$ cat config.mk
export PLATFORM = asap7
export DESIGN_NAME = multicycle_control_unit_flat
export DESIGN_NICKNAME = d
export VERILOG_FILES = /design/src/rtl/multicycle_control_unit_if.sv /design/src/rtl/multicycle_control_unit.sv /design/src/flat_wrapper.sv
export SDC_FILE = /design/constraint.sdc
export NUM_CORES = 1
export LEC_CHECK = 0
export ABC_AREA = 0
export ABC_CLOCK_PERIOD_IN_PS = 1040
export BUFFER_PORTS_ARGS = -buffer_cell BUFx4_ASAP7_75t_R
export CAP_MARGIN = 10
export CORE_UTILIZATION = 45
export CORNER = TC
export CTS_CLUSTER_SIZE = 25
export DETAILED_ROUTE_END_ITERATION = 8
export GPL_TIMING_DRIVEN = 0
export HOLD_SLACK_MARGIN = 10.0
export PLACE_DENSITY = 0.69
export REMOVE_ABC_BUFFERS = 1
export SYNTH_ARGS = -nofsm -noshare
export SYNTH_HDL_FRONTEND = slang
export SYNTH_SLANG_ARGS = --single-unit
$ cat constraint.sdc
# times in ps, capacitances in fF
create_clock -name clk -period 1040 [get_ports clk]
set_input_delay 104 -clock clk [delete_from_list [all_inputs] [get_ports clk]]
set_output_delay 104 -clock clk [all_outputs]
set_load 1 [all_outputs]
$ cat src/rtl/multicycle_control_unit_if.sv
// Instruction-fetch handshake plus datapath control/status bundle for the multi-cycle sequencer.
// master = control unit side, slave = memory/datapath side.
interface multicycle_control_unit_if;
  logic        imem_req;
  logic [31:0] imem_addr;
  logic        imem_ack;
  logic [31:0] imem_rdata;
  logic [31:0] instruction;
  logic        reg_write;
  logic        alu_src;
  logic        mem_write;
  logic        mem_read;
  logic        mem_to_reg;
  logic [3:0]  alu_control;
  logic        zero;
  logic        sign;
  logic [31:0] imm;
  logic        dmem_ready;
  logic [31:0] pc;
  logic        halted;

  modport master (
    output imem_req, imem_addr, instruction, reg_write, alu_src, mem_write,
           mem_read, mem_to_reg, alu_control, pc, halted,
    input  imem_ack, imem_rdata, zero, sign, imm, dmem_ready
  );

  modport slave (
    input  imem_req, imem_addr, instruction, reg_write, alu_src, mem_write,
           mem_read, mem_to_reg, alu_control, pc, halted,
    output imem_ack, imem_rdata, zero, sign, imm, dmem_ready
  );
endinterface

$ cat src/rtl/multicycle_control_unit.sv
// Multi-cycle RV32I-subset sequencer: FETCH/DECODE/EXEC/MEM/WB/TRAP with PC and IR ownership.
// Every control output is a register updated on state transitions.
module multicycle_control_unit #(
  parameter logic [31:0] RESET_PC = 32'h0000_0000,
  parameter logic [31:0] PC_STEP  = 32'd4
) (
  input  logic                       clk,
  input  logic                       rst_n,
  multicycle_control_unit_if.master  bus
);

  localparam logic [31:0] NOP_INSN = 32'h0000_0013;
  localparam logic [6:0]  OP_R     = 7'b0110011;
  localparam logic [6:0]  OP_I     = 7'b0010011;
  localparam logic [6:0]  OP_LOAD  = 7'b0000011;
  localparam logic [6:0]  OP_STORE = 7'b0100011;
  localparam logic [6:0]  OP_BR    = 7'b1100011;

  localparam logic [3:0] ALU_ADD  = 4'b0000;
  localparam logic [3:0] ALU_SUB  = 4'b0001;
  localparam logic [3:0] ALU_AND  = 4'b0010;
  localparam logic [3:0] ALU_OR   = 4'b0011;
  localparam logic [3:0] ALU_XOR  = 4'b0100;
  localparam logic [3:0] ALU_SLL  = 4'b0101;
  localparam logic [3:0] ALU_SRL  = 4'b0110;
  localparam logic [3:0] ALU_SRA  = 4'b0111;
  localparam logic [3:0] ALU_SLT  = 4'b1000;
  localparam logic [3:0] ALU_SLTU = 4'b1001;

  typedef enum logic [2:0] {
    S_FETCH, S_DECODE, S_EXEC, S_MEM, S_WB, S_TRAP
  } state_t;

  state_t      state_reg;
  logic [31:0] pc_reg;
  logic [31:0] ir_reg;
  logic        imem_req_reg;
  logic        reg_write_reg;
  logic        alu_src_reg;
  logic        mem_write_reg;
  logic        mem_read_reg;
  logic        mem_to_reg_reg;
  logic        halted_reg;
  logic [3:0]  alu_control_reg;

  logic [6:0] opcode;
  logic [2:0] funct3;
  logic [6:0] funct7;
  logic       is_r, is_i, is_lw, is_sw, is_br, legal, br_taken;
  logic [3:0] alu_code;

  assign opcode = ir_reg[6:0];
  assign funct3 = ir_reg[14:12];
  assign funct7 = ir_reg[31:25];

  always_comb begin
    is_r  = (opcode == OP_R);
    is_i  = (opcode == OP_I);
    is_lw = (opcode == OP_LOAD)  && (funct3 == 3'b010);
    is_sw = (opcode == OP_STORE) && (funct3 == 3'b010);
    is_br = (opcode == OP_BR) &&
            ((funct3 == 3'b000) || (funct3 == 3'b001) || (funct3 == 3'b100) || (funct3 == 3'b101));
    legal = (is_r && ((funct7 == 7'b0000000) ||
                      ((funct7 == 7'b0100000) && ((funct3 == 3'b000) || (funct3 == 3'b101)))))
            || is_i || is_lw || is_sw || is_br;
  end

  // IR[30] is funct7[5] for R-type and the SRAI marker for I-type; ADDI never subtracts.
  always_comb begin
    alu_code = ALU_ADD;
    case (funct3)
      3'b000:  alu_code = (is_r && ir_reg[30]) ? ALU_SUB : ALU_ADD;
      3'b001:  alu_code = ALU_SLL;
      3'b010:  alu_code = ALU_SLT;
      3'b011:  alu_code = ALU_SLTU;
      3'b100:  alu_code = ALU_XOR;
      3'b101:  alu_code = ir_reg[30] ? ALU_SRA : ALU_SRL;
      3'b110:  alu_code = ALU_OR;
      default: alu_code = ALU_AND;
    endcase
    if (is_lw || is_sw) alu_code = ALU_ADD;
    if (is_br)          alu_code = ALU_SUB;
  end

  always_comb begin
    br_taken = 1'b0;
    case (funct3)
      3'b000:  br_taken = bus.zero;
      3'b001:  br_taken = ~bus.zero;
      3'b100:  br_taken = bus.sign;
      3'b101:  br_taken = ~bus.sign;
      default: br_taken = 1'b0;
    endcase
  end

  always_ff @(posedge clk or negedge rst_n) begin
    if (!rst_n) begin
      state_reg       <= S_FETCH;
      pc_reg          <= RESET_PC;
      ir_reg          <= NOP_INSN;
      imem_req_reg    <= 1'b0;
      reg_write_reg   <= 1'b0;
      alu_src_reg     <= 1'b0;
      mem_write_reg   <= 1'b0;
      mem_read_reg    <= 1'b0;
      mem_to_reg_reg  <= 1'b0;
      halted_reg      <= 1'b0;
      alu_control_reg <= ALU_ADD;
    end else begin
      case (state_reg)
        S_FETCH: begin
          // Request is raised one cycle into FETCH after reset; an ack is only honoured while it is up.
          if (!imem_req_reg) begin
            imem_req_reg <= 1'b1;
          end else if (bus.imem_ack) begin
            ir_reg       <= bus.imem_rdata;
            imem_req_reg <= 1'b0;
            state_reg    <= S_DECODE;
          end
        end
        S_DECODE: begin
          if (legal) begin
            alu_control_reg <= alu_code;
            alu_src_reg     <= is_i || is_lw || is_sw;
            state_reg       <= S_EXEC;
          end else begin
            halted_reg <= 1'b1;
            state_reg  <= S_TRAP;
          end
        end
        S_EXEC: begin
          if (is_br) begin
            pc_reg          <= br_taken ? (pc_reg + bus.imm) : (pc_reg + PC_STEP);
            alu_control_reg <= ALU_ADD;
            alu_src_reg     <= 1'b0;
            imem_req_reg    <= 1'b1;
            state_reg       <= S_FETCH;
          end else if (is_lw || is_sw) begin
            mem_read_reg  <= is_lw;
            mem_write_reg <= is_sw;
            state_reg     <= S_MEM;
          end else begin
            reg_write_reg  <= 1'b1;
            mem_to_reg_reg <= 1'b0;
            state_reg      <= S_WB;
          end
        end
        S_MEM: begin
          if (bus.dmem_ready) begin
            mem_read_reg  <= 1'b0;
            mem_write_reg <= 1'b0;
            if (is_lw) begin
              reg_write_reg  <= 1'b1;
              mem_to_reg_reg <= 1'b1;
              state_reg      <= S_WB;
            end else begin
              pc_reg          <= pc_reg + PC_STEP;
              alu_control_reg <= ALU_ADD;
              alu_src_reg     <= 1'b0;
              imem_req_reg    <= 1'b1;
              state_reg       <= S_FETCH;
            end
          end
        end
        S_WB: begin
          reg_write_reg   <= 1'b0;
          mem_to_reg_reg  <= 1'b0;
          pc_reg          <= pc_reg + PC_STEP;
          alu_control_reg <= ALU_ADD;
          alu_src_reg     <= 1'b0;
          imem_req_reg    <= 1'b1;
          state_reg       <= S_FETCH;
        end
        S_TRAP: begin
          halted_reg <= 1'b1;
        end
        default: begin
          halted_reg <= 1'b1;
          state_reg  <= S_TRAP;
        end
      endcase
    end
  end

  assign bus.imem_req    = imem_req_reg;
  assign bus.imem_addr   = pc_reg;
  assign bus.instruction = ir_reg;
  assign bus.reg_write   = reg_write_reg;
  assign bus.alu_src     = alu_src_reg;
  assign bus.mem_write   = mem_write_reg;
  assign bus.mem_read    = mem_read_reg;
  assign bus.mem_to_reg  = mem_to_reg_reg;
  assign bus.alu_control = alu_control_reg;
  assign bus.pc          = pc_reg;
  assign bus.halted      = halted_reg;

endmodule

$ cat src/flat_wrapper.sv
// flat-port wrapper written by rule: the top's interface ports become plain ports
module multicycle_control_unit_flat 
#(
  parameter logic [31:0] RESET_PC = 32'h0000_0000,
  parameter logic [31:0] PC_STEP  = 32'd4
)
  (clk, rst_n, bus_imem_req, bus_imem_addr, bus_instruction, bus_reg_write, bus_alu_src, bus_mem_write, bus_mem_read, bus_mem_to_reg, bus_alu_control, bus_pc, bus_halted, bus_imem_ack, bus_imem_rdata, bus_zero, bus_sign, bus_imm, bus_dmem_ready);
  multicycle_control_unit_if bus_i ();
  input  logic clk;
  input  logic rst_n;
  output wire logic [$bits(bus_i.imem_req)-1:0] bus_imem_req;
  output wire logic [$bits(bus_i.imem_addr)-1:0] bus_imem_addr;
  output wire logic [$bits(bus_i.instruction)-1:0] bus_instruction;
  output wire logic [$bits(bus_i.reg_write)-1:0] bus_reg_write;
  output wire logic [$bits(bus_i.alu_src)-1:0] bus_alu_src;
  output wire logic [$bits(bus_i.mem_write)-1:0] bus_mem_write;
  output wire logic [$bits(bus_i.mem_read)-1:0] bus_mem_read;
  output wire logic [$bits(bus_i.mem_to_reg)-1:0] bus_mem_to_reg;
  output wire logic [$bits(bus_i.alu_control)-1:0] bus_alu_control;
  output wire logic [$bits(bus_i.pc)-1:0] bus_pc;
  output wire logic [$bits(bus_i.halted)-1:0] bus_halted;
  input wire logic [$bits(bus_i.imem_ack)-1:0] bus_imem_ack;
  input wire logic [$bits(bus_i.imem_rdata)-1:0] bus_imem_rdata;
  input wire logic [$bits(bus_i.zero)-1:0] bus_zero;
  input wire logic [$bits(bus_i.sign)-1:0] bus_sign;
  input wire logic [$bits(bus_i.imm)-1:0] bus_imm;
  input wire logic [$bits(bus_i.dmem_ready)-1:0] bus_dmem_ready;
  assign bus_imem_req = bus_i.imem_req;
  assign bus_imem_addr = bus_i.imem_addr;
  assign bus_instruction = bus_i.instruction;
  assign bus_reg_write = bus_i.reg_write;
  assign bus_alu_src = bus_i.alu_src;
  assign bus_mem_write = bus_i.mem_write;
  assign bus_mem_read = bus_i.mem_read;
  assign bus_mem_to_reg = bus_i.mem_to_reg;
  assign bus_alu_control = bus_i.alu_control;
  assign bus_pc = bus_i.pc;
  assign bus_halted = bus_i.halted;
  assign bus_i.imem_ack = bus_imem_ack;
  assign bus_i.imem_rdata = bus_imem_rdata;
  assign bus_i.zero = bus_zero;
  assign bus_i.sign = bus_sign;
  assign bus_i.imm = bus_imm;
  assign bus_i.dmem_ready = bus_dmem_ready;
  multicycle_control_unit #(.RESET_PC(RESET_PC), .PC_STEP(PC_STEP)) u_core (.clk(clk), .rst_n(rst_n), .bus(bus_i));
endmodule
==> impl_metrics.tcl <==
set metrics [dict create \
    worstMarginPinSlew_ps 287 \
    rsz0062_at_grt "no" \
    total_power_uw 752 \
    drc 0 \
    portBuffers 176 \
    die_height_um 16.9 \
    hold_path_class "flop to flop" \
    final_area_um2 123 \
    finalHoldWorstSlack_ps 56.2 \
    wl_m4_um 268 \
    setup_viol 0 \
    insertion_delay_ps 67 \
    cts_hold_buf 0 \
    drv_slew 0 \
    ant_nets 0 \
    clock-root-buffer "BUFx4" \
    ys_seq_area_frac 0.297 \
    max_freq_mhz 1810 \
    wl_per_cell_um 1.98 \
    syn_area_um2 99.5 \
    cpPeakStageDelay_ps 83 \
    hpwl_um 1730 \
    cp_slowest_cell "DFFASRHQNx1" \
    ios 177 \
    wl_m2_um 849 \
    syn_area_per_cell_um2 0.124 \
    worstSetupStartpointType "flop" \
    r2r_slack_ps 487 \
    criticalPathCategory "flop to flop" \
    yosys_warnings 1 \
    ir_drop_v 0.00179 \
    die_area_um2 284 \
    fin_crit_ps 553 \
    wl_um 2240 \
    routed_via_density 7.03 \
    grt_util_all_layers 0.0946 \
    drtIter0Drc 175 \
    synth_common_cells "INVx1, AO21x1, DFFASRHQNx1, BUFx2, XNOR2x2" \
    grt_max_degree 79 \
    grt_pass1_wl_um 3510 \
    reg2reg_from "u_core.bus.imem_addr[6]" \
    fin_setup_tns_ps 0 \
    clock_path_buffers 2 \
    cts.sinks 78 \
    path_max_fanout 8 \
    start_util 0.461 \
    cts_tree "built" \
    crit_path_start "u_core.bus.imem_addr[6]" \
    area_growth_syn_to_layout_pct 23.3 \
    synth.largest_area_cell "DFFASRHQNx1" \
    drive_above_1_share 0.400 \
    grt_pass1_vias 7309 \
    synthArstFlopShare 1.00 \
    synth.distinct_cells 38 \
    finalHoldViolations 0 \
    relSlewSlack 0.104 \
    fp.dieW_um 16.9 \
    cts_buffers 9 \
    syn_inst 805 \
    crit_path_end_kind "flop" \
    first_pass_iters 4 \
    clkTransAtPathRegs_ps 28 \
    status "finished clean" \
    critical_path.endpoint "u_core.bus.imem_addr[30]" \
    core_um2 216 \
    diodes 0 \
    synth_most_common_cell "INVx1" \
    synth_ff_type "DFFASRHQNx1" \
    cts_setup_buffers 0 \
    max_cap_violations 0 \
    critPathArrivalTime_ps 604 \
    synthDominantCellAreaShare 0.297 \
    rows 54 \
    required_ps 1091 \
    timing.rr.end "u_core.bus.imem_addr[30]" \
    finalClockSkew_ps 5.19 \
    ys_ff_latch 78 \
    nets 1084 \
    post_dp_cell_area_um2 120 \
    power_leakage_uw 0.0966 \
    post-route-period-util 0.532 \
    overflow 0 \
    cts.htree.levels 3 \
    rr_worst_depth 10 \
    power_density_mw_per_mm2 6140 \
    num_vias 7915 \
    gp_congestion 0.580 \
    wl_m3_um 1030 \
    path_cells "OR5x1 > OR5x1 > OR4x1 > OR3x1 > OR4x1 > OR3x2 > NAND3x1 > AO211x2 > OA21x2 > AND5x2" \
    cts-resized-gates 0 \
    synth.area.top_cells "DFFASRHQNx1, XNOR2x2, AO21x1" \
]
-- cells by family (layout without fill, tap and decap cells) --
family                   after synthesis  after routing  synth area share
flip-flops                            78             78             0.297
other                                  1             78          0.000440
AND/OR/NAND/NOR                      262            262             0.245
adder cells (fa/ha/maj)               20             20            0.0271
buffers and inverters                169            305            0.0928
XOR/XNOR                              64             64             0.103
AO/OA/AOI/OAI                        211            211             0.234
-- cells in the final DEF, fill, tap and decap left out, types with 2 or more instances in the layout --
cell type	n
OR2x2	13
AO22x1	5
AND3x1	33
OA21x2	24
DFFASRHQNx1	78
XNOR2x2	54
OAI21x1	12
MAJx2	19
AOI211x1	2
AO221x1	9
AO32x1	8
BUFx10	3
NOR2x1	42
BUFx4	185
INVx4	2
INVx1	107
AND5x1	8
AND4x1	19
OA31x2	6
AND2x2	52
AOI221x1	2
XOR2x2	10
OR5x1	3
BUFx6f	3
NAND3x1	6
NAND2x1	45
INVx6	2
OA211x2	22
OR4x1	13
AOI22x1	4
OA22x2	4
TIEHIx1	78
CKINVDCx5p33	2
AO21x1	94
OR3x1	26
AOI21x1	16
-- per-layer routing --
| layer | track usage | up-vias | share of wire |
|---|---|---|---|
| M1 | - | 3066 | - |
| M2 | 0.217 | 4294 | 0.38 |
| M3 | 0.178 | 455 | 0.46 |
| M4 | 0.0413 | 100 | 0.12 |
| M5 | 0.0294 | 0 | 0.039 |
| M6 | 0 | 0 | 0 |
| M7 | 0 | - | 0 |
-- worst min-delay path by stage --
stage	start	end	depth (start not counted)	slack, ps
6_report	u_core.bus.mem_read	u_core.bus.mem_read	1	56
4_1_cts	bus_imem_rdata[11]	u_core.bus.instruction[11]	2	57
3_5_place_dp	u_core.bus.imem_req	u_core.bus.imem_req	1	58
2_1_floorplan	u_core.bus.mem_read	u_core.bus.mem_read	1	55
5_1_grt	bus_imem_rdata[10]	u_core.bus.instruction[10]	2	53
3_3_place_gp	u_core.bus.mem_read	u_core.bus.mem_read	1	59
-- critical path: cells and delay by family, from the launching register on --
kind               cells  cell delay (ps)
AOI/OAI and AO/OA      2               51
DFF                    1               83
and+or+nand+nor        8              401
-- stage by stage --
| stage | setup slack, ps | cells | utilization |
|---|---|---|---|
| 2_1_floorplan | 531 | 820 | - |
| 3_3_place_gp | 480 | 1104 | 0.553 |
| 3_5_place_dp | 492 | 1110 | 0.558 |
| 4_1_cts | 490 | 1126 | 0.568 |
| 5_1_grt | 479 | 1126 | 0.568 |
| 6_report | 487 | 1126 | 0.568 |
-- report_power, final --
part           total [uW]  internal [uW]  leakage, uW  switching [uW]
Combinational         500            278       0.0807             222
Sequential            191            142       0.0138            48.4
Clock                60.9           22.6      0.00211            38.3
Total                 752            443       0.0966             309
-- area by class of cell --
class / count / area (um^2)
Clock buffer: 10 / 1.09
Tie cell: 78 / 3.41
Timing Repair Buffer: 182 / 19.0
Tap cell: 108 / 3.15
Multi-Input combinational cell: 557 / 60.6
Fill cell: 1240 / 93.2
Clock inverter: 6 / 1.05
Sequential cell: 78 / 29.6
Inverter: 107 / 4.68
(Power assumes the default switching activity.)
